Note: the PDK is modified. The flow below ran on IHP SG13G2 with a modified .lib file, in which the cells' delays, pin capacitances and power were randomly rescaled. The results are therefore not those of the original IHP SG13G2. The other PDK files (.lef, .gds, wire RC) are unchanged.

**src/rtl/cpu_pkg.sv**
```systemverilog
// Shared opcode values, sequencer state encoding and instruction classes for the CPU control unit.
package cpu_pkg;

    localparam logic [4:0] OP_LD   = 5'd0;
    localparam logic [4:0] OP_LDI  = 5'd1;
    localparam logic [4:0] OP_ST   = 5'd2;
    localparam logic [4:0] OP_ADD  = 5'd3;
    localparam logic [4:0] OP_SUB  = 5'd4;
    localparam logic [4:0] OP_AND  = 5'd5;
    localparam logic [4:0] OP_OR   = 5'd6;
    localparam logic [4:0] OP_SHR  = 5'd7;
    localparam logic [4:0] OP_SHRA = 5'd8;
    localparam logic [4:0] OP_SHL  = 5'd9;
    localparam logic [4:0] OP_ROR  = 5'd10;
    localparam logic [4:0] OP_ROL  = 5'd11;
    localparam logic [4:0] OP_ADDI = 5'd12;
    localparam logic [4:0] OP_ANDI = 5'd13;
    localparam logic [4:0] OP_ORI  = 5'd14;
    localparam logic [4:0] OP_MUL  = 5'd15;
    localparam logic [4:0] OP_DIV  = 5'd16;
    localparam logic [4:0] OP_NEG  = 5'd17;
    localparam logic [4:0] OP_NOT  = 5'd18;
    localparam logic [4:0] OP_BR   = 5'd19;
    localparam logic [4:0] OP_JR   = 5'd20;
    localparam logic [4:0] OP_JAL  = 5'd21;
    localparam logic [4:0] OP_IN   = 5'd22;
    localparam logic [4:0] OP_OUT  = 5'd23;
    localparam logic [4:0] OP_MFHI = 5'd24;
    localparam logic [4:0] OP_MFLO = 5'd25;
    localparam logic [4:0] OP_NOP  = 5'd26;
    localparam logic [4:0] OP_HALT = 5'd27;

    typedef enum logic [3:0] {
        S_RESET, T0, T1, T2, T3, T4, T5, T6, T7, S_PAUSE, S_HALT
    } state_t;

    typedef enum logic [3:0] {
        C_RTYPE, C_ITYPE, C_UNARY, C_MULDIV, C_LD, C_LDI, C_ST, C_BR,
        C_JR, C_JAL, C_IN, C_OUT, C_MFHI, C_MFLO, C_NOP, C_HALT
    } op_class_t;

endpackage

```
**src/rtl/control_unit_if.sv**
```systemverilog
// Control bundle between the sequencer and the datapath; mem_ready exists only with CU_MEM_WAIT_EN.
interface control_unit_if #(
    parameter int OPW  = 5,
    parameter int NREG = 16
);
    logic [OPW-1:0]  opcode;
    logic            con_ff;
    logic            stop;
`ifdef CU_MEM_WAIT_EN
    logic            mem_ready;
`endif
    logic            run;
    logic            Read, Write, IncPC, CONin;
    logic            PC_enable, Z_enable, MDR_enable, MAR_enable, Y_enable;
    logic            HI_enable, LO_enable, IR_enable, OutPort_enable;
    logic            PCout, ZHighout, ZLowout, HIout, LOout, MDRout, InPortout, Cout, BAout;
    logic            Gra, Grb, Grc, Rin, Rout;
    logic [NREG-1:0] R0_15_in_enable_out;

    modport master (
`ifdef CU_MEM_WAIT_EN
        input  mem_ready,
`endif
        input  opcode, con_ff, stop,
        output run, Read, Write, IncPC, CONin,
        output PC_enable, Z_enable, MDR_enable, MAR_enable, Y_enable,
        output HI_enable, LO_enable, IR_enable, OutPort_enable,
        output PCout, ZHighout, ZLowout, HIout, LOout, MDRout, InPortout, Cout, BAout,
        output Gra, Grb, Grc, Rin, Rout, R0_15_in_enable_out
    );

    modport slave (
`ifdef CU_MEM_WAIT_EN
        output mem_ready,
`endif
        output opcode, con_ff, stop,
        input  run, Read, Write, IncPC, CONin,
        input  PC_enable, Z_enable, MDR_enable, MAR_enable, Y_enable,
        input  HI_enable, LO_enable, IR_enable, OutPort_enable,
        input  PCout, ZHighout, ZLowout, HIout, LOout, MDRout, InPortout, Cout, BAout,
        input  Gra, Grb, Grc, Rin, Rout, R0_15_in_enable_out
    );
endinterface

```
**src/rtl/cu_opclass.sv**
```systemverilog
// Combinational opcode-to-class decoder; unassigned opcodes 28..31 fall into the nop class.
module cu_opclass
    import cpu_pkg::*;
#(
    parameter int OPW = 5
) (
    input  logic [OPW-1:0] opcode,
    output op_class_t      op_class
);

    always_comb begin
        op_class = C_NOP;
        case (opcode)
            OP_LD:                                   op_class = C_LD;
            OP_LDI:                                  op_class = C_LDI;
            OP_ST:                                   op_class = C_ST;
            OP_ADD, OP_SUB, OP_AND, OP_OR, OP_SHR,
            OP_SHRA, OP_SHL, OP_ROR, OP_ROL:         op_class = C_RTYPE;
            OP_ADDI, OP_ANDI, OP_ORI:                op_class = C_ITYPE;
            OP_MUL, OP_DIV:                          op_class = C_MULDIV;
            OP_NEG, OP_NOT:                          op_class = C_UNARY;
            OP_BR:                                   op_class = C_BR;
            OP_JR:                                   op_class = C_JR;
            OP_JAL:                                  op_class = C_JAL;
            OP_IN:                                   op_class = C_IN;
            OP_OUT:                                  op_class = C_OUT;
            OP_MFHI:                                 op_class = C_MFHI;
            OP_MFLO:                                 op_class = C_MFLO;
            OP_HALT:                                 op_class = C_HALT;
            default:                                 op_class = C_NOP;
        endcase
    end

endmodule

```
**src/rtl/control_unit.sv**
```systemverilog
// Hardwired Moore sequencer driving every datapath control strobe: fetch T0-T2, per-class execute T3-T7.
// Optional macro CU_MEM_WAIT_EN stretches Read/Write steps until mem_ready.
module control_unit
    import cpu_pkg::*;
#(
    parameter int OPW  = 5,
    parameter int NREG = 16
) (
    input  logic           clk,
    input  logic           clr,
    control_unit_if.master bus
);

    state_t    state_q, state_d;
    op_class_t cls_q, cls_d, cls;
    logic      last, mem_ok;

    cu_opclass #(.OPW(OPW)) u_opclass (
        .opcode   (bus.opcode),
        .op_class (cls_d)
    );

`ifdef CU_MEM_WAIT_EN
    assign mem_ok = bus.mem_ready;
`else
    assign mem_ok = 1'b1;
`endif

    // T3 decodes straight from the opcode; later steps use the class captured at T3
    assign cls = (state_q == T3) ? cls_d : cls_q;

    always_ff @(posedge clk) begin
        if (clr) begin
            state_q <= S_RESET;
            cls_q   <= C_NOP;
        end else begin
            state_q <= state_d;
            if (state_q == T3)
                cls_q <= cls_d;
        end
    end

    always_comb begin
        state_d = state_q;
        last    = 1'b0;
        case (state_q)
            S_RESET: state_d = T0;
            T0:      state_d = T1;
            T1:      if (mem_ok) state_d = T2;
            T2:      state_d = T3;
            T3: begin
                if (cls == C_HALT)
                    state_d = S_HALT;
                else if (cls inside {C_JR, C_IN, C_OUT, C_MFHI, C_MFLO, C_NOP})
                    last = 1'b1;
                else
                    state_d = T4;
            end
            T4:      if (cls inside {C_UNARY, C_JAL}) last = 1'b1; else state_d = T5;
            T5:      if (cls inside {C_RTYPE, C_ITYPE, C_LDI}) last = 1'b1; else state_d = T6;
            T6: begin
                if (cls inside {C_MULDIV, C_BR})
                    last = 1'b1;
                else if (cls != C_LD || mem_ok)
                    state_d = T7;
            end
            T7:      if (cls != C_ST || mem_ok) last = 1'b1;
            S_PAUSE: if (!bus.stop) state_d = T0;
            S_HALT:  state_d = S_HALT;
            default: state_d = S_RESET;
        endcase
        // stop is only honoured once the current instruction has fully retired
        if (last)
            state_d = bus.stop ? S_PAUSE : T0;
    end

    always_comb begin
        bus.run = !(state_q inside {S_RESET, S_PAUSE, S_HALT});
        bus.Read = 1'b0;      bus.Write = 1'b0;     bus.IncPC = 1'b0;     bus.CONin = 1'b0;
        bus.PC_enable = 1'b0; bus.Z_enable = 1'b0;  bus.MDR_enable = 1'b0;
        bus.MAR_enable = 1'b0; bus.Y_enable = 1'b0; bus.HI_enable = 1'b0;
        bus.LO_enable = 1'b0; bus.IR_enable = 1'b0; bus.OutPort_enable = 1'b0;
        bus.PCout = 1'b0;     bus.ZHighout = 1'b0;  bus.ZLowout = 1'b0;   bus.HIout = 1'b0;
        bus.LOout = 1'b0;     bus.MDRout = 1'b0;    bus.InPortout = 1'b0;
        bus.Cout = 1'b0;      bus.BAout = 1'b0;
        bus.Gra = 1'b0;       bus.Grb = 1'b0;       bus.Grc = 1'b0;       bus.Rin = 1'b0;
        bus.Rout = 1'b0;
        bus.R0_15_in_enable_out = '0;
        case (state_q)
            T0: begin bus.PCout = 1'b1; bus.MAR_enable = 1'b1; bus.IncPC = 1'b1; bus.PC_enable = 1'b1; end
            T1: begin bus.Read = 1'b1; bus.MDR_enable = 1'b1; end
            T2: begin bus.MDRout = 1'b1; bus.IR_enable = 1'b1; end
            T3: case (cls)
                C_RTYPE, C_ITYPE: begin bus.Grb = 1'b1; bus.Rout = 1'b1; bus.Y_enable = 1'b1; end
                C_UNARY:          begin bus.Grb = 1'b1; bus.Rout = 1'b1; bus.Z_enable = 1'b1; end
                C_MULDIV:         begin bus.Gra = 1'b1; bus.Rout = 1'b1; bus.Y_enable = 1'b1; end
                C_LD, C_LDI, C_ST: begin bus.Grb = 1'b1; bus.BAout = 1'b1; bus.Y_enable = 1'b1; end
                C_BR:             begin bus.Gra = 1'b1; bus.Rout = 1'b1; bus.CONin = 1'b1; end
                C_JR:             begin bus.Gra = 1'b1; bus.Rout = 1'b1; bus.PC_enable = 1'b1; end
                C_JAL:            begin bus.PCout = 1'b1; bus.R0_15_in_enable_out[NREG-1] = 1'b1; end
                C_IN:             begin bus.InPortout = 1'b1; bus.Gra = 1'b1; bus.Rin = 1'b1; end
                C_OUT:            begin bus.Gra = 1'b1; bus.Rout = 1'b1; bus.OutPort_enable = 1'b1; end
                C_MFHI:           begin bus.HIout = 1'b1; bus.Gra = 1'b1; bus.Rin = 1'b1; end
                C_MFLO:           begin bus.LOout = 1'b1; bus.Gra = 1'b1; bus.Rin = 1'b1; end
                default: ;
            endcase
            T4: case (cls)
                C_RTYPE:          begin bus.Grc = 1'b1; bus.Rout = 1'b1; bus.Z_enable = 1'b1; end
                C_ITYPE, C_LD, C_LDI, C_ST: begin bus.Cout = 1'b1; bus.Z_enable = 1'b1; end
                C_UNARY:          begin bus.ZLowout = 1'b1; bus.Gra = 1'b1; bus.Rin = 1'b1; end
                C_MULDIV:         begin bus.Grb = 1'b1; bus.Rout = 1'b1; bus.Z_enable = 1'b1; end
                C_BR:             begin bus.PCout = 1'b1; bus.Y_enable = 1'b1; end
                C_JAL:            begin bus.Gra = 1'b1; bus.Rout = 1'b1; bus.PC_enable = 1'b1; end
                default: ;
            endcase
            T5: case (cls)
                C_RTYPE, C_ITYPE, C_LDI: begin bus.ZLowout = 1'b1; bus.Gra = 1'b1; bus.Rin = 1'b1; end
                C_MULDIV:         begin bus.ZLowout = 1'b1; bus.LO_enable = 1'b1; end
                C_LD, C_ST:       begin bus.ZLowout = 1'b1; bus.MAR_enable = 1'b1; end
                C_BR:             begin bus.Cout = 1'b1; bus.Z_enable = 1'b1; end
                default: ;
            endcase
            T6: case (cls)
                C_MULDIV:         begin bus.ZHighout = 1'b1; bus.HI_enable = 1'b1; end
                C_LD:             begin bus.Read = 1'b1; bus.MDR_enable = 1'b1; end
                C_ST:             begin bus.Gra = 1'b1; bus.Rout = 1'b1; bus.MDR_enable = 1'b1; end
                C_BR:             begin bus.ZLowout = bus.con_ff; bus.PC_enable = bus.con_ff; end
                default: ;
            endcase
            T7: case (cls)
                C_LD:             begin bus.MDRout = 1'b1; bus.Gra = 1'b1; bus.Rin = 1'b1; end
                C_ST:             bus.Write = 1'b1;
                default: ;
            endcase
            default: ;
        endcase
    end

endmodule

```
**src/flat_wrapper.sv**
```systemverilog
// flat-port wrapper written by rule: the top's interface ports become plain ports
module control_unit_flat import cpu_pkg::*;
#(
    parameter int OPW  = 5,
    parameter int NREG = 16
)
  (clk, clr, bus_opcode, bus_con_ff, bus_stop, bus_run, bus_Read, bus_Write, bus_IncPC, bus_CONin, bus_PC_enable, bus_Z_enable, bus_MDR_enable, bus_MAR_enable, bus_Y_enable, bus_HI_enable, bus_LO_enable, bus_IR_enable, bus_OutPort_enable, bus_PCout, bus_ZHighout, bus_ZLowout, bus_HIout, bus_LOout, bus_MDRout, bus_InPortout, bus_Cout, bus_BAout, bus_Gra, bus_Grb, bus_Grc, bus_Rin, bus_Rout, bus_R0_15_in_enable_out);
  control_unit_if #(.OPW(OPW), .NREG(NREG)) bus_i ();
  input  logic clk;
  input  logic clr;
  input wire logic [$bits(bus_i.opcode)-1:0] bus_opcode;
  input wire logic [$bits(bus_i.con_ff)-1:0] bus_con_ff;
  input wire logic [$bits(bus_i.stop)-1:0] bus_stop;
  output wire logic [$bits(bus_i.run)-1:0] bus_run;
  output wire logic [$bits(bus_i.Read)-1:0] bus_Read;
  output wire logic [$bits(bus_i.Write)-1:0] bus_Write;
  output wire logic [$bits(bus_i.IncPC)-1:0] bus_IncPC;
  output wire logic [$bits(bus_i.CONin)-1:0] bus_CONin;
  output wire logic [$bits(bus_i.PC_enable)-1:0] bus_PC_enable;
  output wire logic [$bits(bus_i.Z_enable)-1:0] bus_Z_enable;
  output wire logic [$bits(bus_i.MDR_enable)-1:0] bus_MDR_enable;
  output wire logic [$bits(bus_i.MAR_enable)-1:0] bus_MAR_enable;
  output wire logic [$bits(bus_i.Y_enable)-1:0] bus_Y_enable;
  output wire logic [$bits(bus_i.HI_enable)-1:0] bus_HI_enable;
  output wire logic [$bits(bus_i.LO_enable)-1:0] bus_LO_enable;
  output wire logic [$bits(bus_i.IR_enable)-1:0] bus_IR_enable;
  output wire logic [$bits(bus_i.OutPort_enable)-1:0] bus_OutPort_enable;
  output wire logic [$bits(bus_i.PCout)-1:0] bus_PCout;
  output wire logic [$bits(bus_i.ZHighout)-1:0] bus_ZHighout;
  output wire logic [$bits(bus_i.ZLowout)-1:0] bus_ZLowout;
  output wire logic [$bits(bus_i.HIout)-1:0] bus_HIout;
  output wire logic [$bits(bus_i.LOout)-1:0] bus_LOout;
  output wire logic [$bits(bus_i.MDRout)-1:0] bus_MDRout;
  output wire logic [$bits(bus_i.InPortout)-1:0] bus_InPortout;
  output wire logic [$bits(bus_i.Cout)-1:0] bus_Cout;
  output wire logic [$bits(bus_i.BAout)-1:0] bus_BAout;
  output wire logic [$bits(bus_i.Gra)-1:0] bus_Gra;
  output wire logic [$bits(bus_i.Grb)-1:0] bus_Grb;
  output wire logic [$bits(bus_i.Grc)-1:0] bus_Grc;
  output wire logic [$bits(bus_i.Rin)-1:0] bus_Rin;
  output wire logic [$bits(bus_i.Rout)-1:0] bus_Rout;
  output wire logic [$bits(bus_i.R0_15_in_enable_out)-1:0] bus_R0_15_in_enable_out;
  assign bus_i.opcode = bus_opcode;
  assign bus_i.con_ff = bus_con_ff;
  assign bus_i.stop = bus_stop;
  assign bus_run = bus_i.run;
  assign bus_Read = bus_i.Read;
  assign bus_Write = bus_i.Write;
  assign bus_IncPC = bus_i.IncPC;
  assign bus_CONin = bus_i.CONin;
  assign bus_PC_enable = bus_i.PC_enable;
  assign bus_Z_enable = bus_i.Z_enable;
  assign bus_MDR_enable = bus_i.MDR_enable;
  assign bus_MAR_enable = bus_i.MAR_enable;
  assign bus_Y_enable = bus_i.Y_enable;
  assign bus_HI_enable = bus_i.HI_enable;
  assign bus_LO_enable = bus_i.LO_enable;
  assign bus_IR_enable = bus_i.IR_enable;
  assign bus_OutPort_enable = bus_i.OutPort_enable;
  assign bus_PCout = bus_i.PCout;
  assign bus_ZHighout = bus_i.ZHighout;
  assign bus_ZLowout = bus_i.ZLowout;
  assign bus_HIout = bus_i.HIout;
  assign bus_LOout = bus_i.LOout;
  assign bus_MDRout = bus_i.MDRout;
  assign bus_InPortout = bus_i.InPortout;
  assign bus_Cout = bus_i.Cout;
  assign bus_BAout = bus_i.BAout;
  assign bus_Gra = bus_i.Gra;
  assign bus_Grb = bus_i.Grb;
  assign bus_Grc = bus_i.Grc;
  assign bus_Rin = bus_i.Rin;
  assign bus_Rout = bus_i.Rout;
  assign bus_R0_15_in_enable_out = bus_i.R0_15_in_enable_out;
  control_unit #(.OPW(OPW), .NREG(NREG)) u_core (.clk(clk), .clr(clr), .bus(bus_i));
endmodule
```
**config.mk**
```make
export PLATFORM = ihp-sg13g2
export DESIGN_NAME = control_unit_flat
export DESIGN_NICKNAME = d
export VERILOG_FILES = /design/src/rtl/cpu_pkg.sv /design/src/rtl/control_unit_if.sv /design/src/rtl/cu_opclass.sv /design/src/rtl/control_unit.sv /design/src/flat_wrapper.sv
export SDC_FILE = /design/constraint.sdc
export NUM_CORES = 1
export LEC_CHECK = 0
export ABC_AREA = 1
export BUFFER_PORTS_ARGS = -buffer_cell sg13g2_buf_1
export CAP_MARGIN = 25
export CORE_ASPECT_RATIO = 1.75
export CORE_MARGIN = 24
export CORE_UTILIZATION = 27
export DETAILED_ROUTE_END_ITERATION = 8
export LIB_FILES = /design/modified/sg13g2_stdcell_typ_1p20V_25C.lib
export SLEW_MARGIN = 20
export SYNTH_ARGS = -nofsm -noshare
export SYNTH_HDL_FRONTEND = slang
export SYNTH_SLANG_ARGS = --single-unit
```
**constraint.sdc**
```tcl
create_clock -name clk -period 1.9 [get_ports clk]
set_input_delay 0.38 -clock clk [delete_from_list [all_inputs] [get_ports clk]]
set_output_delay 0.38 -clock clk [all_outputs]
set_load 0.03 [all_outputs]
```
**ihp-sg13g2_excerpts/config.mk**
```make
# Some lines of ihp-sg13g2/config.mk
# A value set with ?= is a default, which the design's own settings replace.
export DONT_USE_CELLS += \
sg13g2_lgcp_1 \
sg13g2_sighold \
sg13g2_slgcp_1 \
sg13g2_dfrbp_2
export IO_PLACER_V ?= Metal2
export IO_PLACER_H ?= Metal3
export MIN_ROUTING_LAYER    ?= Metal2
export MAX_ROUTING_LAYER    ?= Metal5
```
**ihp-sg13g2_excerpts/tech.lef**
```lef
# Some lines of ihp-sg13g2/lef/sg13g2_tech.lef
LAYER Metal2
  TYPE ROUTING ;
  DIRECTION VERTICAL ;
  PITCH 0.48 ;
  WIDTH 0.20 ;
END Metal2
LAYER Metal3
  TYPE ROUTING ;
  DIRECTION HORIZONTAL ;
  PITCH 0.42 ;
  WIDTH 0.20 ;
END Metal3
LAYER Metal4
  TYPE ROUTING ;
  DIRECTION VERTICAL ;
  PITCH 0.48 ;
  WIDTH 0.20 ;
END Metal4
LAYER Metal5
  TYPE ROUTING ;
  DIRECTION HORIZONTAL ;
  PITCH 0.42 ;
  WIDTH 0.20 ;
END Metal5
# Some lines of ihp-sg13g2/lef/sg13g2_stdcell.lef
SITE CoreSite
  CLASS CORE ;
  SIZE 0.48 BY 3.78 ;
END CoreSite
```
**ihp-sg13g2_excerpts/setRC.tcl**
```tcl
# Some lines of ihp-sg13g2/setRC.tcl
# kohm/um and pF/um, for estimates until the routed wires are extracted.
set_layer_rc -layer Metal2 -resistance 2.53519E-03 -capacitance 1.69121E-04
set_layer_rc -layer Metal3 -resistance 1.54329E-03 -capacitance 1.82832E-04
set_layer_rc -layer Metal4 -resistance 6.31424E-04 -capacitance 1.66454E-04
set_layer_rc -layer Metal5 -resistance 6.84051E-04 -capacitance 8.57431E-05
set_wire_rc -signal -resistance 2.07259E-03 -capacitance 1.73072E-04
set_wire_rc -clock -resistance 2.48603E-03 -capacitance 1.44812E-04
```
**ihp-sg13g2_excerpts/modified/cells.lib**
```liberty
/* Modified .lib (not the original IHP SG13G2 values) */
/* Excerpt of the modified library that the flow read. Cells: for some kinds of gate, the type with
   the most total area after synthesis of run 1. Some cells of the worst setup path after synthesis
   of run 1 are included. Some of that path's arcs have their delay table, with only the index
   points near the path's slews and loads. Further tables are examples, with their first few index
   points only. Other cells, attributes and tables are omitted. */
/* /design/modified/sg13g2_stdcell_typ_1p20V_25C.lib (modified) */
library (sg13g2_stdcell_typ_1p20V_25C) {
  delay_model : table_lookup;
  capacitive_load_unit (1,pf);
  leakage_power_unit : "1pW";
  time_unit : "1ns";
  voltage_unit : "1V";
  nom_voltage : 1.2;
  power_lut_template (POWER_7x7ds1) {
    variable_1 : input_transition_time;
    variable_2 : total_output_net_capacitance;
  }
  lu_table_template (TIMING_DELAY_7x7ds1) {
    variable_1 : input_net_transition;
    variable_2 : total_output_net_capacitance;
  }
  power_lut_template (passive_POWER_7x1ds1) {
    variable_1 : input_transition_time;
  }
  cell (sg13g2_a22oi_1) {
    area : 10.8486;
    cell_leakage_power : 124.979;
    pin (Y) {
      direction : "output";
      function : "!((A1*A2)+(B1*B2))";
      timing () {
        related_pin : "A1";
        timing_sense : negative_unate;
        timing_type : combinational;
        cell_rise (TIMING_DELAY_7x7ds1) {
          index_1 ("0.0186, 0.0966");
          index_2 ("0.001, 0.0234");
          values ( \
            "0.0751647, 0.257914", \
            "0.114019, 0.30421" \
          );
        }
      }
    }
    pin (A1) {
      direction : "input";
      capacitance : 0.00288636;
      rise_capacitance : 0.00286493;
      fall_capacitance : 0.00290778;
    }
    pin (A2) {
      direction : "input";
      capacitance : 0.00287899;
      rise_capacitance : 0.00292677;
      fall_capacitance : 0.00283123;
    }
    pin (B1) {
      direction : "input";
      capacitance : 0.00282522;
      rise_capacitance : 0.0029528;
      fall_capacitance : 0.00269765;
    }
    pin (B2) {
      direction : "input";
      capacitance : 0.00280431;
      rise_capacitance : 0.00286327;
      fall_capacitance : 0.00274536;
    }
  }
  cell (sg13g2_and2_1) {
    area : 9.072;
    pin (X) {
      direction : "output";
      function : "(A*B)";
      timing () {
        related_pin : "B";
        timing_sense : positive_unate;
        timing_type : combinational;
        cell_fall (TIMING_DELAY_7x7ds1) {
          index_1 ("0.0186, 0.0966");
          index_2 ("0.001, 0.0234");
          values ( \
            "0.0460836, 0.0884738", \
            "0.0730244, 0.116263" \
          );
        }
      }
    }
    pin (A) {
      direction : "input";
      capacitance : 0.00244086;
      rise_capacitance : 0.0024426;
      fall_capacitance : 0.00243911;
    }
    pin (B) {
      direction : "input";
      capacitance : 0.00243468;
      rise_capacitance : 0.00248592;
      fall_capacitance : 0.00238343;
    }
  }
  cell (sg13g2_and3_1) {
    area : 12.7008;
    cell_leakage_power : 98.2635;
    pin (X) {
      direction : "output";
      function : "(A*B*C)";
    }
    pin (A) {
      direction : "input";
      capacitance : 0.00243429;
      rise_capacitance : 0.00242746;
      fall_capacitance : 0.00244112;
    }
    pin (B) {
      direction : "input";
      capacitance : 0.00241383;
      rise_capacitance : 0.00245427;
      fall_capacitance : 0.0023734;
    }
    pin (C) {
      direction : "input";
      capacitance : 0.00242158;
      rise_capacitance : 0.00247355;
      fall_capacitance : 0.00236962;
    }
  }
  cell (sg13g2_buf_1) {
    area : 7.2576;
    cell_leakage_power : 118.039;
    pin (X) {
      direction : "output";
      function : "A";
      timing () {
        related_pin : "A";
        timing_sense : positive_unate;
        timing_type : combinational;
        cell_rise (TIMING_DELAY_7x7ds1) {
          index_1 ("0.174, 0.3294");
          index_2 ("0.0234, 0.039, 0.0648");
          values ( \
            "0.191272, 0.240064, 0.320632", \
            "0.227028, 0.275728, 0.355933" \
          );
        }
      }
    }
    pin (A) {
      direction : "input";
      capacitance : 0.00262553;
      rise_capacitance : 0.00265957;
      fall_capacitance : 0.0025915;
    }
  }
  cell (sg13g2_dfrbpq_1) {
    area : 48.9888;
    cell_leakage_power : 444.149;
    pin (Q) {
      direction : "output";
      function : "IQ";
      timing () {
        related_pin : "CLK";
        timing_sense : non_unate;
        timing_type : rising_edge;
        cell_rise (TIMING_DELAY_7x7ds1) {
          index_1 ("0.0186, 0.0966");
          index_2 ("0.001, 0.0234");
          values ( \
            "0.176633, 0.250358", \
            "0.219088, 0.293463" \
          );
        }
      }
    }
    pin (CLK) {
      direction : "input";
      capacitance : 0.00365598;
      rise_capacitance : 0.00391954;
      fall_capacitance : 0.00334848;
      internal_power () {
        rise_power (passive_POWER_7x1ds1) {
          index_1 ("0.0186, 0.0966, 0.174");
          values ( \
            "0.0145818, 0.0140719, 0.0141067" \
          );
        }
      }
    }
    pin (D) {
      direction : "input";
      capacitance : 0.0018739;
      rise_capacitance : 0.00186058;
      fall_capacitance : 0.00188723;
    }
    pin (RESET_B) {
      direction : "input";
      capacitance : 0.00671439;
      rise_capacitance : 0.0067275;
      fall_capacitance : 0.00670346;
    }
    ff (IQ,IQN) {
      clear : "RESET_B'";
      clocked_on : "CLK";
      next_state : "D";
    }
  }
  cell (sg13g2_inv_1) {
    area : 5.4432;
    cell_leakage_power : 68.6735;
    pin (Y) {
      direction : "output";
      function : "!(A)";
      timing () {
        related_pin : "A";
        timing_sense : negative_unate;
        timing_type : combinational;
        cell_rise (TIMING_DELAY_7x7ds1) {
          index_1 ("0.0186, 0.0966, 0.174");
          index_2 ("0.001, 0.0234, 0.039");
          values ( \
            "0.0246776, 0.101876, 0.153764", \
            "0.0478001, 0.152855, 0.20681", \
            "0.0593512, 0.193236, 0.253484" \
          );
        }
      }
    }
    pin (A) {
      direction : "input";
      capacitance : 0.0030395;
      rise_capacitance : 0.00309435;
      fall_capacitance : 0.00298465;
    }
  }
  cell (sg13g2_nand2_1) {
    area : 7.2576;
    cell_leakage_power : 75.5584;
    pin (Y) {
      direction : "output";
      function : "!(A*B)";
      timing () {
        related_pin : "A";
        timing_sense : negative_unate;
        timing_type : combinational;
        cell_fall (TIMING_DELAY_7x7ds1) {
          index_1 ("0.174, 0.3294");
          index_2 ("0.001, 0.0234");
          values ( \
            "0.0815581, 0.249486", \
            "0.103334, 0.318872" \
          );
        }
      }
      internal_power () {
        related_pin : "B";
        rise_power (POWER_7x7ds1) {
          index_1 ("0.0186, 0.0966, 0.174");
          index_2 ("0.001, 0.0234");
          values ( \
            "0.00180306, 0.00193944", \
            "0.00166205, 0.00181361", \
            "0.00176959, 0.00175661" \
          );
        }
      }
    }
    pin (A) {
      direction : "input";
      capacitance : 0.00303023;
      rise_capacitance : 0.00307402;
      fall_capacitance : 0.00298643;
    }
    pin (B) {
      direction : "input";
      capacitance : 0.00312703;
      rise_capacitance : 0.00325083;
      fall_capacitance : 0.00300321;
    }
  }
  cell (sg13g2_nor2_1) {
    area : 7.2576;
    cell_leakage_power : 61.3634;
    pin (Y) {
      direction : "output";
      function : "!(A+B)";
      internal_power () {
        related_pin : "B";
        rise_power (POWER_7x7ds1) {
          index_1 ("0.0186, 0.0966");
          index_2 ("0.001, 0.0234, 0.039");
          values ( \
            "0.00294143, 0.0034916, 0.0034949", \
            "0.00283158, 0.00315806, 0.00320483" \
          );
        }
      }
    }
    pin (A) {
      direction : "input";
      capacitance : 0.00285824;
      rise_capacitance : 0.00283145;
      fall_capacitance : 0.00288503;
    }
    pin (B) {
      direction : "input";
      capacitance : 0.00274392;
      rise_capacitance : 0.0028132;
      fall_capacitance : 0.00267462;
    }
  }
  cell (sg13g2_nor2_2) {
    area : 10.8864;
    pin (Y) {
      direction : "output";
      function : "!(A+B)";
      timing () {
        related_pin : "B";
        timing_sense : negative_unate;
        timing_type : combinational;
        cell_fall (TIMING_DELAY_7x7ds1) {
          index_1 ("0.0186, 0.0966, 0.174");
          index_2 ("0.001, 0.0234, 0.039");
          values ( \
            "0.0229182, 0.0552281, 0.0754637", \
            "0.0448146, 0.100978, 0.12695", \
            "0.0563549, 0.130922, 0.164145" \
          );
        }
      }
    }
    pin (A) {
      direction : "input";
      capacitance : 0.00545512;
      rise_capacitance : 0.00541214;
      fall_capacitance : 0.0054981;
    }
    pin (B) {
      direction : "input";
      capacitance : 0.00526806;
      rise_capacitance : 0.00540605;
      fall_capacitance : 0.00513006;
    }
  }
  cell (sg13g2_nor2b_1) {
    area : 9.072;
    pin (Y) {
      direction : "output";
      function : "!(A+!B_N)";
      timing () {
        related_pin : "A";
        timing_sense : negative_unate;
        timing_type : combinational;
        cell_rise (TIMING_DELAY_7x7ds1) {
          index_1 ("0.0186, 0.0966");
          index_2 ("0.001, 0.0234");
          values ( \
            "0.0409735, 0.194982", \
            "0.0675748, 0.235898" \
          );
        }
      }
    }
    pin (A) {
      direction : "input";
      capacitance : 0.00274807;
      rise_capacitance : 0.00281754;
      fall_capacitance : 0.00267861;
    }
    pin (B_N) {
      direction : "input";
      capacitance : 0.00212997;
      rise_capacitance : 0.00215836;
      fall_capacitance : 0.0021016;
    }
  }
  cell (sg13g2_o21ai_1) {
    area : 9.072;
    cell_leakage_power : 100.046;
    pin (Y) {
      direction : "output";
      function : "!((A1+A2)*B1)";
      timing () {
        related_pin : "A2";
        timing_sense : negative_unate;
        timing_type : combinational;
        cell_rise (TIMING_DELAY_7x7ds1) {
          index_1 ("0.0186, 0.0966, 0.174");
          index_2 ("0.001, 0.0234");
          values ( \
            "0.0561444, 0.207709", \
            "0.0843815, 0.241912", \
            "0.1042, 0.275323" \
          );
        }
      }
    }
    pin (A1) {
      direction : "input";
      capacitance : 0.00337155;
      rise_capacitance : 0.00346418;
      fall_capacitance : 0.00327892;
    }
    pin (A2) {
      direction : "input";
      capacitance : 0.0033406;
      rise_capacitance : 0.00352754;
      fall_capacitance : 0.00315366;
    }
    pin (B1) {
      direction : "input";
      capacitance : 0.00320963;
      rise_capacitance : 0.00329962;
      fall_capacitance : 0.00311964;
    }
  }
  cell (sg13g2_tiehi) {
    area : 7.2576;
    cell_leakage_power : 30.775;
    pin (L_HI) {
      direction : "output";
      function : "1";
    }
  }
}
```
# results with the modified .lib
[Yosys cells after proc, flatten, opt, wreduce, memory -nomap -nowiden]
Memories as Yosys holds them, arrays and structs flattened.
Index checks and enable logic that the tools add are counted.
Storage, ports and cells
  output and inout port bits: 44
  word-level logic and storage cells: 121
  memories: 1
  memory bits (read-only): 128
  register bits after elaboration: 8
Memories
  (no name shown): words 32, bits a word 4, rd ports 1, clocked after Yosys merged registers in 0, wr ports 0, line cu_opclass.sv:13  | case (opcode)
Cells by class
  reductions and logical operators: 20
  equal/unequal tests: 31
  mux-type cells: 67
Operator list (number)
  4-bit == test (second input constant): 11
  4-bit one-hot mux with 11 select lines: 1
  1-bit 2-to-1 mux: 42
  4-bit 2-to-1 mux: 9
  4-bit by 3-bit == test with 1-bit output (second input constant): 8
  4-bit by 2-bit == test with 1-bit output (second input constant): 4
  1-bit one-hot mux with 2 select lines: 7
  7-bit OR reduction: 2
  3-bit by 2-bit != test with 1-bit output (second input constant): 4
  1-bit one-hot mux with 3 select lines: 4
  3-bit OR reduction: 4
  6-bit OR reduction: 2
  1-bit one-hot mux with 5 select lines: 2
  4-bit by 1-bit == test with 1-bit output (second input constant): 2
  4-bit logical NOT: 2
  1-bit one-hot mux with 4 select lines: 2
  6-bit AND reduction: 1
  3-bit nonzero test: 2
  6-bit nonzero test: 1
  4-bit by 3-bit != test with 1-bit output (second input constant): 1
  2-bit nonzero test: 2
  2-bit OR reduction: 2
  4-bit OR reduction: 1
  2-bit by 1-bit != test with 1-bit output (second input constant): 1
  1-bit logical NOT: 1

[Depth between registers and ports, before layout]
Gate-level depths: netlist of run 1.
  depth after elaboration: 9
  gate-level depth with buffers: 14

[Hierarchy]
From an unflattened synthesis of run 1, not the netlist that was laid out.
Unflattened totals
  cell total of the unflattened synthesis: 214
  area total of the unflattened synthesis: 2119.1 um^2
By module, submodules not included
  control_unit: cells each 190, area each 1917.7 um^2, instances 1
  cu_opclass: cells each 24, area each 201.4 um^2, instances 1

[Worst setup path before layout of run 1]
Ideal clock, no wire load.
  path type: input to output
  start point: input bus_opcode[2]
  end point: output bus_ZHighout
  slack: -0.165 ns
  buffers on the path: 1
  stages on the path: 10
  data required time: 1.520 ns
  data arrival time: 1.685 ns
  cell sequence: and2_1 > nor2b_1 > nor2_1 > o21ai_1 > and2_2 > nor2_2 > nor2_2 > nand2_1 > nor2_1 > buf_1
Between the ends
  longest elaborated chain between the ends: 5
RTL lines
  start: declaration: line flat_wrapper.sv:11  | input wire logic [$bits(bus_i.opcode)-1:0] bus_opcode;
  memory read 32 x 4 bit
  4-bit 2-to-1 mux: line control_unit.sv:30  | assign cls = (state_q == T3) ? cls_d : cls_q;
  4-bit by 2-bit == test with 1-bit output
  1-bit 2-to-1 mux (2 in a row)
  end: declaration: line flat_wrapper.sv:29  | output wire logic [$bits(bus_i.ZHighout)-1:0] bus_ZHighout;
Every way passes these cells.

[Final worst setup path of run 1]
  start point: register u_core.state_q[2]
  end point: output bus_Gra
Between the ends
  longest elaborated chain between the ends: 6
  elaborated cells between the ends (all ways): 29
  those cells by class: 18 x eq/ne; 7 x mux; 4 x reduce/logical
RTL lines
  start: declaration: line control_unit.sv:14  | state_t state_q, state_d;
  start signal: assignment: line control_unit.sv:37  | state_q <= state_d;
  4-bit by 3-bit == test with 1-bit output: line control_unit.sv:30, control_unit.sv:89
  4-bit 2-to-1 mux: line control_unit.sv:30
  4-bit by 3-bit == test with 1-bit output (tied with other cells): line control_unit.sv:93  | T3: case (cls)
  7-bit OR reduction (no line) (tied with other cells)
  1-bit 2-to-1 mux (on tied branches): line control_unit.sv:93, control_unit.sv:107, control_unit.sv:116
  1-bit one-hot mux with 5 select lines (*): line control_unit.sv:89  | case (state_q)
  end: declaration: line flat_wrapper.sv:37  | output wire logic [$bits(bus_i.Gra)-1:0] bus_Gra;
Every way passes the cells marked *; elsewhere a longest branch is shown, timed or not.

[Use of the excerpt's cells after synthesis of run 1]
Instances and area
  dfrbpq_1: number 8, total area 391.9 um^2
  nor2_1: number 42, total area 304.8 um^2
  nand2_1: number 28, total area 203.2 um^2
  o21ai_1: number 22, total area 199.6 um^2
  inv_1: number 30, total area 163.3 um^2
  buf_1: number 16, total area 116.1 um^2
  and3_1: number 8, total area 101.6 um^2
  nor2_2: number 6, total area 65.3 um^2
  and2_1: number 7, total area 63.5 um^2
  nor2b_1: number 6, total area 54.4 um^2
  a22oi_1: number 2, total area 21.7 um^2
  tiehi: number 1, total area 7.3 um^2
  other types (20): number 39, total area 406.4 um^2
  all cells: number 215, total area 2099.2 um^2

[Cell delays on the worst setup path before layout of run 1]
Ideal clock, no wire load.
Launch
  path type: input to output
  arrival at the input port: 0.3800 ns
Arcs
  and2_1: pins B->X, transitions fall->fall, input slew 0.0000 ns, fanout 4, output load 0.0113 pF, arc delay 0.0591 ns
  nor2b_1: pins A->Y, transitions fall->rise, input slew 0.0337 ns, fanout 3, output load 0.0092 pF, arc delay 0.1033 ns
  nor2_1: pins A->Y, transitions rise->fall, input slew 0.1108 ns, fanout 1, output load 0.0032 pF, arc delay 0.0713 ns
  o21ai_1: pins A2->Y, transitions fall->rise, input slew 0.0446 ns, fanout 2, output load 0.0055 pF, arc delay 0.0965 ns
  and2_2: pins A->X, transitions rise->rise, input slew 0.0900 ns, fanout 2, output load 0.0089 pF, arc delay 0.0968 ns
  nor2_2: pins B->Y, transitions rise->fall, input slew 0.0294 ns, fanout 5, output load 0.0162 pF, arc delay 0.0501 ns
  nor2_2: pins B->Y, transitions fall->rise, input slew 0.0511 ns, fanout 9, output load 0.0355 pF, arc delay 0.1730 ns
  nand2_1: pins A->Y, transitions rise->fall, input slew 0.1896 ns, fanout 2, output load 0.0050 pF, arc delay 0.1150 ns
  nor2_1: pins B->Y, transitions fall->rise, input slew 0.0868 ns, fanout 2, output load 0.0327 pF, arc delay 0.2926 ns
  buf_1: pins A->X, transitions rise->rise, input slew 0.3287 ns, fanout 1, output load 0.0300 pF, arc delay 0.2475 ns
End of the path
  data arrival time: 1.6852 ns
  data required time: 1.5200 ns
  slack: -0.1652 ns

# results with the modified .lib
==> impl_metrics.tcl, run 1 <==
set metrics [dict create \
    violations "negative setup slack" \
    rows 30 \
    via_count 1840 \
    dr.pass1.iters 4 \
    drc_errors 0 \
    critical_path_buf_inv_count 5 \
    worst_path_largest_cell_delay_ns 0.23 \
    powerDensity_nw_per_um2 448 \
    totalPowerFinal_uw 1690 \
    path_depth 13 \
    synth_xor_area_frac 0 \
    clock_skew_ns 0.00461 \
    critPathTopFamily "simple AND/OR/NAND/NOR gates" \
    syn_area_per_cell_sq_um 9.76 \
    hold_path_depth 4 \
    reg2reg_from "u_core.state_q[2]" \
    endpoint_kind "output port" \
    fin_nets 375 \
    synth_compound_area_frac 0.134 \
    r2r_slack_ns -0.13 \
    ctsHoldBuffers 0 \
    drv_fanout 0 \
    grt_pass1_wl_um 10900 \
    finalWorstSetupSlack_ns -0.327 \
    core_sq_um 7510 \
    max_freq_mhz 449 \
    layout_common_cells "88 x buf_1, 33 x buf_2, 26 x nor2_2, 22 x nor2_1, 22 x o21ai_1" \
    syn_area_sq_um 2100 \
    rr_endpoint "u_core.state_q[1]" \
    port_buffers 37 \
    synthMuxAreaShare 0 \
    arrival_ns 1.85 \
    ys_ff_latch 8 \
    period_needed_ns 2.23 \
    cts_tree "done" \
    hold_viol 0 \
    cts_num_sinks 8 \
    fin_crit_sh 1.17 \
    seq_area_frac_synth 0.187 \
    clk_pin_slew_ns 0.04 \
    cts_buffers 3 \
    grt_pass1_vias 1733 \
    holdPathEnd "u_core.state_q[3]" \
    worst_pin_slew_ns 0.271 \
    setup_viol 30 \
    die_h_um 165 \
    ios 53 \
    pre_cts_ws_ns -0.308 \
    grt_start_max_net_pins 8 \
    hold_path.class "in2reg" \
    drv_slew 0 \
    die_area_sq_um 18900 \
    cellLeakagePower_uw 0.163 \
    synth_cells 215 \
    drive_gt1_frac 0.354 \
    ant_nets 0 \
    wl_per_cell_um 21.2 \
    worstPathCellList "inv_4 -> nor2_2 -> nand2_2 -> buf_4 -> buf_8 -> a21oi_2 -> buf_8 -> nor2_1 -> o21ai_1 -> nor2_1 -> nor3_2 -> nand3_1 -> buf_2" \
    fin_cells 364 \
    fp.dieW_um 115 \
    critPathKind "reg2out" \
    synth_comb_area_leader "simple AND/OR/NAND/NOR gates" \
    initial_core_util 0.279 \
    track_usage 0.0526 \
    worstHoldStart "bus_stop" \
    place.gp.congestion 0.538 \
    post_synth_num_cell_types 32 \
    max-slew-margin-rel 0.892 \
    ff2ff_path_depth 18 \
    yosysWarnings 1 \
    mostFrequentLayoutCell "buf_1" \
    ir_drop_mv 5.46 \
    grt_antenna_before_repair 0 \
    worstSkewPairLatency_ns 0.19 \
    grt_overflow 0 \
    wirelength_um 7700 \
    syn2layout_area_growth_pct 79.1 \
    rsz0062_at_grt "true" \
    cts_root_buf "buf_4" \
    dp_cells 334 \
    cts_max_level 1 \
    drv_cap 0 \
    worstPathRequired_ns 1.52 \
    clk_path_buf_depth 2 \
    n_tap_cell 0 \
    dp_hpwl_um 5820 \
    place_area_sq_um 2990 \
    critPathLaunchType "register" \
    fin_setup_tns_ns -5.73 \
    synthSimpleGateAreaFrac 0.516 \
    fin_area_sq_um 3760 \
    status "finished with violations" \
    drt-initial-drc-count 154 \
    synthFlopType "dfrbpq_1" \
    diodes 0 \
    critPathMaxFanout 7 \
    critical_path.slowest_cell "dfrbpq_2" \
    routed_via_density 5.05 \
]
[logic make-up (layout without fill, tap and decap cells)]
| kind of cell | count (synthesis) | count (layout) |
|---|---|---|
| AND/OR/NAND/NOR | 125 | 125 |
| buffers and inverters | 51 | 179 |
| AO/OA/AOI/OAI | 29 | 29 |
| flip-flops | 8 | 8 |
| other | 2 | 23 |
[per-stage QoR]
stage / hold slack [ns] / utilization
3_5_place_dp: 0.573 / 0.398
5_1_grt: 0.452 / 0.500
6_report: 0.432 / 0.500
3_3_place_gp: 0.551 / 0.398
2_1_floorplan: 0.434 / -
4_1_cts: 0.435 / 0.456
[cell type report]
type / instances / area (sq um)
flip-flops and latches: 8 / 397
tie cells: 23 / 167
multi-input cells: 154 / 1530
clock buffers: 3 / 43.5
fillers: 479 / 3750
inverters: 33 / 209
repair buffers: 143 / 1410
[tightest hold or removal path, cell delays in order]
cell and delay [ns]:
buf_1 0.06, inv_1 0.04, o21ai_1 0.06, and2_1 0.05
[synth_stat cells (5+ instances only)]
| cell | n | area [sq um] |
|---|---|---|
| and2_1 | 7 | 63.5 |
| nor3_1 | 5 | 45.4 |
| o21ai_1 | 22 | 200 |
| nand2_2 | 5 | 54.4 |
| inv_1 | 30 | 163 |
| nand3_1 | 6 | 54.4 |
| buf_1 | 16 | 116 |
| nand2_1 | 28 | 203 |
| dfrbpq_1 | 8 | 392 |
| nor2_1 | 42 | 305 |
| nor2b_1 | 6 | 54.4 |
| and3_1 | 8 | 102 |
| nor2_2 | 6 | 65.3 |
[how the worst max path moves through the flow]
stage	from	endpoint	slack [ns]
after floorplan	bus_opcode[4]	bus_PCout	-0.08
after global placement	bus_opcode[3]	bus_Gra	-0.31
after detailed placement	bus_opcode[3]	bus_Gra	-0.31
after CTS	u_core.state_q[2]	bus_Gra	-0.25
after global routing	u_core.state_q[2]	bus_Gra	-0.45
final	u_core.state_q[2]	bus_Gra	-0.33
[what timing repair did]
action	4_1_cts	5_1_grt
setup buffers	22	11
pin swaps	20	17
resized for setup	74	49
endpoints found under the hold margin	0	0
endpoints found under the setup margin	30	30
[power by group]
part	switching [uW]	total (uW)	internal, uW
registers	14.3	376	362
logic	537	1170	632
clock network	42.7	141	98.2
total	593	1690	1090
[sequential cells by signal, indices dropped and copies added (netlist names)]
name            cells
u_core.state_q      4
u_core.cls_q        4
[metal layers]
layer | wire (um) | global-route usage | up-vias | part of all wire
Metal1 | - | - | 941 | -
Metal2 | 4370 | 0.154 | 786 | 0.57
Metal3 | 2410 | 0.0583 | 113 | 0.31
Metal4 | 924 | 0.0107 | 0 | 0.12
Metal5 | 0 | 0 | - | 0
(Power assumes the default switching activity.)
==> run 2, diff against run 1 <==
Clock period 1.9 ns to 2.6 ns, I/O delays scaled along.
# results with the modified .lib
==> run 2 against run 1 <==
Effect of this change:
- the run now ends clean
- final area is 29% lower
- first-iteration DRC count is 12% lower
- hold slack better by 0.094 ns
- clock skew is 0.0029 ns lower
- total power is 47% lower
- final cell count is 23% lower
- setup slack better by 0.46 ns
- critical path type is now in2out
- highest routed layer unchanged
==> impl_metrics.tcl, run 2 (synthesis results as in run 1) <==
set metrics [dict create \
    period_needed_ns 2.47 \
    status "complete, no violations" \
    hold_path_depth 3 \
    core_sq_um 7510 \
    pre_cts_ws_ns 0.00457 \
    cts_tree "done" \
    critPathKind "in2out" \
    syn2layout_area_growth_pct 26.7 \
    place.gp.congestion 0.567 \
    worst_pin_slew_ns 0.305 \
    rr_endpoint "u_core.state_q[2]" \
    cts_max_level 1 \
    hold_viol 0 \
    worstSkewPairLatency_ns 0.19 \
    initial_core_util 0.279 \
    via_count 1497 \
    wl_per_cell_um 22.2 \
    port_buffers 37 \
    n_tap_cell 0 \
    drv_slew 0 \
    hold_path.class "reg2reg" \
    ff2ff_path_depth 13 \
    clock_skew_ns 0.00166 \
    mostFrequentLayoutCell "buf_1" \
    drc_errors 0 \
    drive_gt1_frac 0.145 \
    cts_num_sinks 8 \
    layout_common_cells "50 x buf_1, 37 x nor2_1, 30 x inv_1, 28 x nand2_1, 22 x o21ai_1" \
    critPathMaxFanout 6 \
    drt-initial-drc-count 136 \
    critPathLaunchType "primary input" \
    grt_overflow 0 \
    ios 53 \
    utilization 0.354 \
    ir_drop_mv 4.18 \
    grt_pass1_wl_um 9070 \
    track_usage 0.0454 \
    powerDensity_nw_per_um2 337 \
    diodes 0 \
    dp_hpwl_um 5640 \
    cts_buffers 3 \
    drv_cap 0 \
    fin_nets 293 \
    dr.pass1.iters 4 \
    grt_pass1_vias 1373 \
    worstHoldStart "u_core.cls_q[1]" \
    ant_nets 0 \
    clk_path_buf_depth 2 \
    r2r_slack_ns 0.60 \
    holdPathEnd "u_core.cls_q[1]" \
    cts_root_buf "buf_4" \
    worstPathRequired_ns 2.08 \
    max-slew-margin-rel 0.878 \
    arrival_ns 1.95 \
    drv_fanout 0 \
    wirelength_um 6270 \
    cellLeakagePower_uw 0.175 \
    rows 30 \
    top_regs "u_core.cls_q: 4 flops, u_core.state_q: 4 flops" \
    grt_antenna_before_repair 0 \
    die_h_um 165 \
    fin_crit_sh 0.951 \
    die_area_sq_um 18900 \
    routed_via_density 5.31 \
    fp.dieW_um 115 \
    finalWorstSetupSlack_ns 0.129 \
    grt_start_max_net_pins 9 \
    endpoint_kind "output port" \
    setup_viol 0 \
    reg2reg_from "u_core.state_q[2]" \
    max_freq_mhz 405 \
    nFillCells 540 \
    clk_pin_slew_ns 0.04 \
]
[run 2: changes by cell type in the layout (fill, tap and decap cells not counted), sizes merged]
cell / previous run / this run
buf: 146 / 64
[run 2: layout make-up]
class                      instances  area [sq um]  area share
sequential                         8           394       0.148
timing repair buffer              61           468       0.176
inverter                          33           189      0.0709
tie                               23           167      0.0628
multi-input combinational        154          1400       0.526
clock buffer                       3          43.5      0.0164
[run 2: worst max path at each step]
stage,start,depth (start not counted),slack (ns),endpoint
2_1_floorplan,bus_opcode[2],10,0.25,bus_ZHighout
3_3_place_gp,bus_opcode[3],12,0.002,bus_PC_enable
3_5_place_dp,bus_opcode[3],12,0.005,bus_PC_enable
4_1_cts,bus_opcode[3],12,0.01,bus_PC_enable
5_1_grt,u_core.state_q[1],12,-0.02,bus_Gra
6_report,bus_opcode[3],12,0.13,bus_PC_enable
[run 2: what timing repair did]
item / in CTS / in global routing
resized for setup: 0 / 19
setup endpoints to repair: 1 / 11
hold buffers: 0 / 0
pin swaps: 1 / 4
setup buffers: 0 / 9
[run 2: worst max-delay path, stage by stage]
cell and delay, ns:
buf_1 0.11, nor2_2 0.13, nor2_1 0.08, nor2_2 0.09, a21oi_2 0.09, buf_2 0.13
nand2_1 0.08, nor2_2 0.05, buf_1 0.08, a221oi_1 0.30, nand2_1 0.15, buf_2 0.15
[run 2: through the flow]
stage               setup TNS (ns)  hold WS, ns  instances  total power, uW  instance area (sq um)
CTS                              0        0.532        273              862                   2530
finish                           0        0.526        282              895                   2660
floorplan                        0        0.434        236              613                   2250
detailed placement               0        0.514        270              759                   2490
global placement                 0        0.499        270              758                   2490
global route               -0.0158        0.558        282              956                   2660
[run 2: metal layers]
layer / global-route usage / vias to the layer above / routed length [um]
Metal1: - / 781 / -
Metal2: 0.129 / 658 / 3370
Metal3: 0.0542 / 58 / 2240
Metal4: 0.00814 / 0 / 668
Metal5: 0 / - / 0
[run 2: power breakdown]
part | switching (uW) | internal (uW)
logic | 305 | 212
clock network | 30.5 | 71.7
registers | 13.4 | 262
total | 349 | 546
==> run 3, diff against run 2 <==
Settings changed: GPL_TIMING_DRIVEN set to 0, PLACE_DENSITY set to 0.47.
# results with the modified .lib
==> run 3 against run 2 <==
Effect of this change:
- fmax rose by 0.23%
- final cell count up 1.8%
- first-iteration DRC count fell by 35%
- total power is 0.14% higher
- utilization is 1.2 points higher
- clock power hardly changed
- count of clock-buffer cells in the layout unchanged
- flip-flop and latch count is the same
- critical endpoint is now bus_ZLowout
- largest power group unchanged
==> impl_metrics.tcl, run 3 (synthesis results as in run 1) <==
set metrics [dict create \
    worstSkewPairLatency_ns 0.19 \
    reg2reg_from "u_core.state_q[2]" \
    cts_tree "done" \
    max_freq_mhz 406 \
    regArea_sq_um 394 \
    port_buffers 37 \
    diodes 0 \
    path_depth 15 \
    via_count 1441 \
    wl_metal4_um 95 \
    clk_path_buf_depth 2 \
    top_regs "u_core.cls_q: 4 flops, u_core.state_q: 4 flops" \
    rr_endpoint "u_core.state_q[0]" \
    cts_num_sinks 8 \
    fin_setup_tns_ns 0 \
    rsz0062_at_grt "true" \
    critical_path.slowest_cell "buf_2" \
    hold_viol 0 \
    cts_buffers 3 \
    pwr-share-clk 0.113 \
    ant_nets 0 \
    critical_path_buf_inv_count 5 \
    wl_metal2_um 3820 \
    fin_area_sq_um 2750 \
    setup_viol 0 \
    rows 30 \
    worstPathRequired_ns 2.08 \
    ff2ff_path_depth 14 \
    die_h_um 165 \
    critPathKind "in2out" \
    arrival_ns 1.95 \
    fin_crit_sh 0.948 \
    grt_start_max_net_pins 9 \
    status "complete, no violations" \
    netSwitchingFraction 0.392 \
    dr.pass1.iters 4 \
    mostFrequentLayoutCell "buf_1" \
    cellLeakagePower_uw 0.172 \
    utilization 0.366 \
    endpoint_kind "output port" \
    top_layer "Metal4" \
    power_frac_comb 0.577 \
    drive_gt1_frac 0.167 \
    layout_common_cells "52 x buf_1, 37 x nor2_1, 28 x inv_1, 25 x nand2_1, 22 x o21ai_1" \
    internal_power_uw 545 \
    period_needed_ns 2.47 \
    ir_drop_mv 2.26 \
    p_seq_frac 0.309 \
    max-slew-margin-rel 0.850 \
    ios 53 \
    worst_pin_slew_ns 0.376 \
    n_tap_cell 0 \
    place.gp.congestion 0.487 \
    clock_skew_ns 0.00135 \
    cts_root_buf "buf_4" \
    grt_pass1_wl_um 9330 \
    syn2layout_area_growth_pct 31.0 \
    critPathLaunchType "primary input" \
    nFillCells 562 \
    worstPathCellList "buf_1 -> and2_1 -> nor2b_2 -> buf_1 -> o21ai_1 -> and3_1 -> nor2b_2 -> nor2_2 -> buf_8 -> nand2_2 -> inv_2 -> nand3_1 -> nor2b_1 -> o21ai_1 -> buf_2" \
    cts_max_level 1 \
    routed_via_density 5.02 \
    clk_pin_slew_ns 0.04 \
    crit_start "bus_opcode[2]" \
    wl_per_cell_um 22.3 \
    grt_overflow 0 \
    drv_slew 0 \
    place_area_sq_um 2540 \
    grt_pass1_vias 1439 \
    fp.dieW_um 115 \
    wl_metal3_um 2480 \
    core_sq_um 7510 \
    die_area_sq_um 18900 \
    r2r_slack_ns 0.70 \
    critPathMaxFanout 7 \
    drc_errors 0 \
    worst_path_largest_cell_delay_ns 0.16 \
    grt_antenna_before_repair 0 \
    drv_fanout 0 \
    multi_input_area_sq_um 1400 \
    track_usage 0.0457 \
    initial_core_util 0.279 \
    wirelength_um 6400 \
    powerDensity_nw_per_um2 326 \
    crit_end "bus_ZLowout" \
    hold_path.class "reg2reg" \
    fin_nets 298 \
    drv_cap 0 \
    p_sw_uw 352 \
    critPathTopFamily "simple AND/OR/NAND/NOR gates" \
    dp_hpwl_um 5700 \
    drt-initial-drc-count 88 \
]
==> run 3: cell count changes in the layout (fill, tap and decap cells not counted) <==
cell,before,now
nand2_1,28,25
nand2_2,5,8
buf_1,50,52
buf_4,4,6
buf_8,0,2
inv_1,30,28
inv_2,2,4
a21oi_1,1,2
a21oi_2,2,1
buf_2,10,9
==> run 3: worst min-delay path by stage <==
| stage | slack, ns | from | to | depth (start not counted) |
|---|---|---|---|---|
| finish | 0.52 | u_core.cls_q[2] | u_core.cls_q[2] | 3 |
| global route | 0.55 | u_core.cls_q[2] | u_core.cls_q[2] | 3 |
| CTS | 0.52 | u_core.cls_q[2] | u_core.cls_q[2] | 3 |
| detailed placement | 0.49 | u_core.cls_q[2] | u_core.cls_q[2] | 3 |
| global placement | 0.49 | u_core.cls_q[2] | u_core.cls_q[2] | 3 |
| floorplan | 0.43 | u_core.cls_q[2] | u_core.cls_q[2] | 3 |
==> run 3: repair_timing <==
| item | CTS | global route |
|---|---|---|
| setup buffers | 2 | 7 |
| hold endpoints to repair | 0 | 0 |
| hold buffers | 0 | 0 |
| resized for setup | 19 | 11 |
| pin swaps | 1 | 5 |
| setup endpoints to repair | 21 | 15 |
==> run 3: per-stage QoR <==
step	setup slack [ns]	total power [uW]	hold slack (ns)	instances
floorplan	0.255	613	0.434	236
global placement	-0.129	748	0.494	273
detailed placement	-0.214	751	0.494	276
CTS	0.00837	873	0.518	281
global route	-0.00940	953	0.552	287
finish	0.134	897	0.519	287
==> run 3: cell type report <==
cell class | count | share of cell area
tie | 23 | 0.0607
sequential | 8 | 0.143
buffer | 17 | 0.0475
inverter | 33 | 0.0699
timing repair buffer | 49 | 0.152
clock buffer | 3 | 0.0158
multi-input combinational | 154 | 0.511
==> run 3: layer usage <==
metal / vias up / track usage
Metal1: 790 / -
Metal3: 20 / 0.0627
Metal4: 0 / 0
Metal2: 631 / 0.128
Metal5: - / 0
==> run 3: power by group through the flow <==
| stage | clock [uW] | sequential [uW] | combinational (uW) |
|---|---|---|---|
| after floorplan | 0 | 275 | 338 |
| after CTS | 104 | 278 | 491 |
| after global routing | 109 | 279 | 565 |
| final | 102 | 277 | 518 |
| after global placement | 0 | 280 | 468 |
| after detailed placement | 0 | 280 | 471 |
==> run 3: worst min-delay path, stage by stage (launching register included) <==
cell and delay, ns:
dfrbpq_1 0.20, nand2_1 0.07, and2_1 0.13, nand2_1 0.08
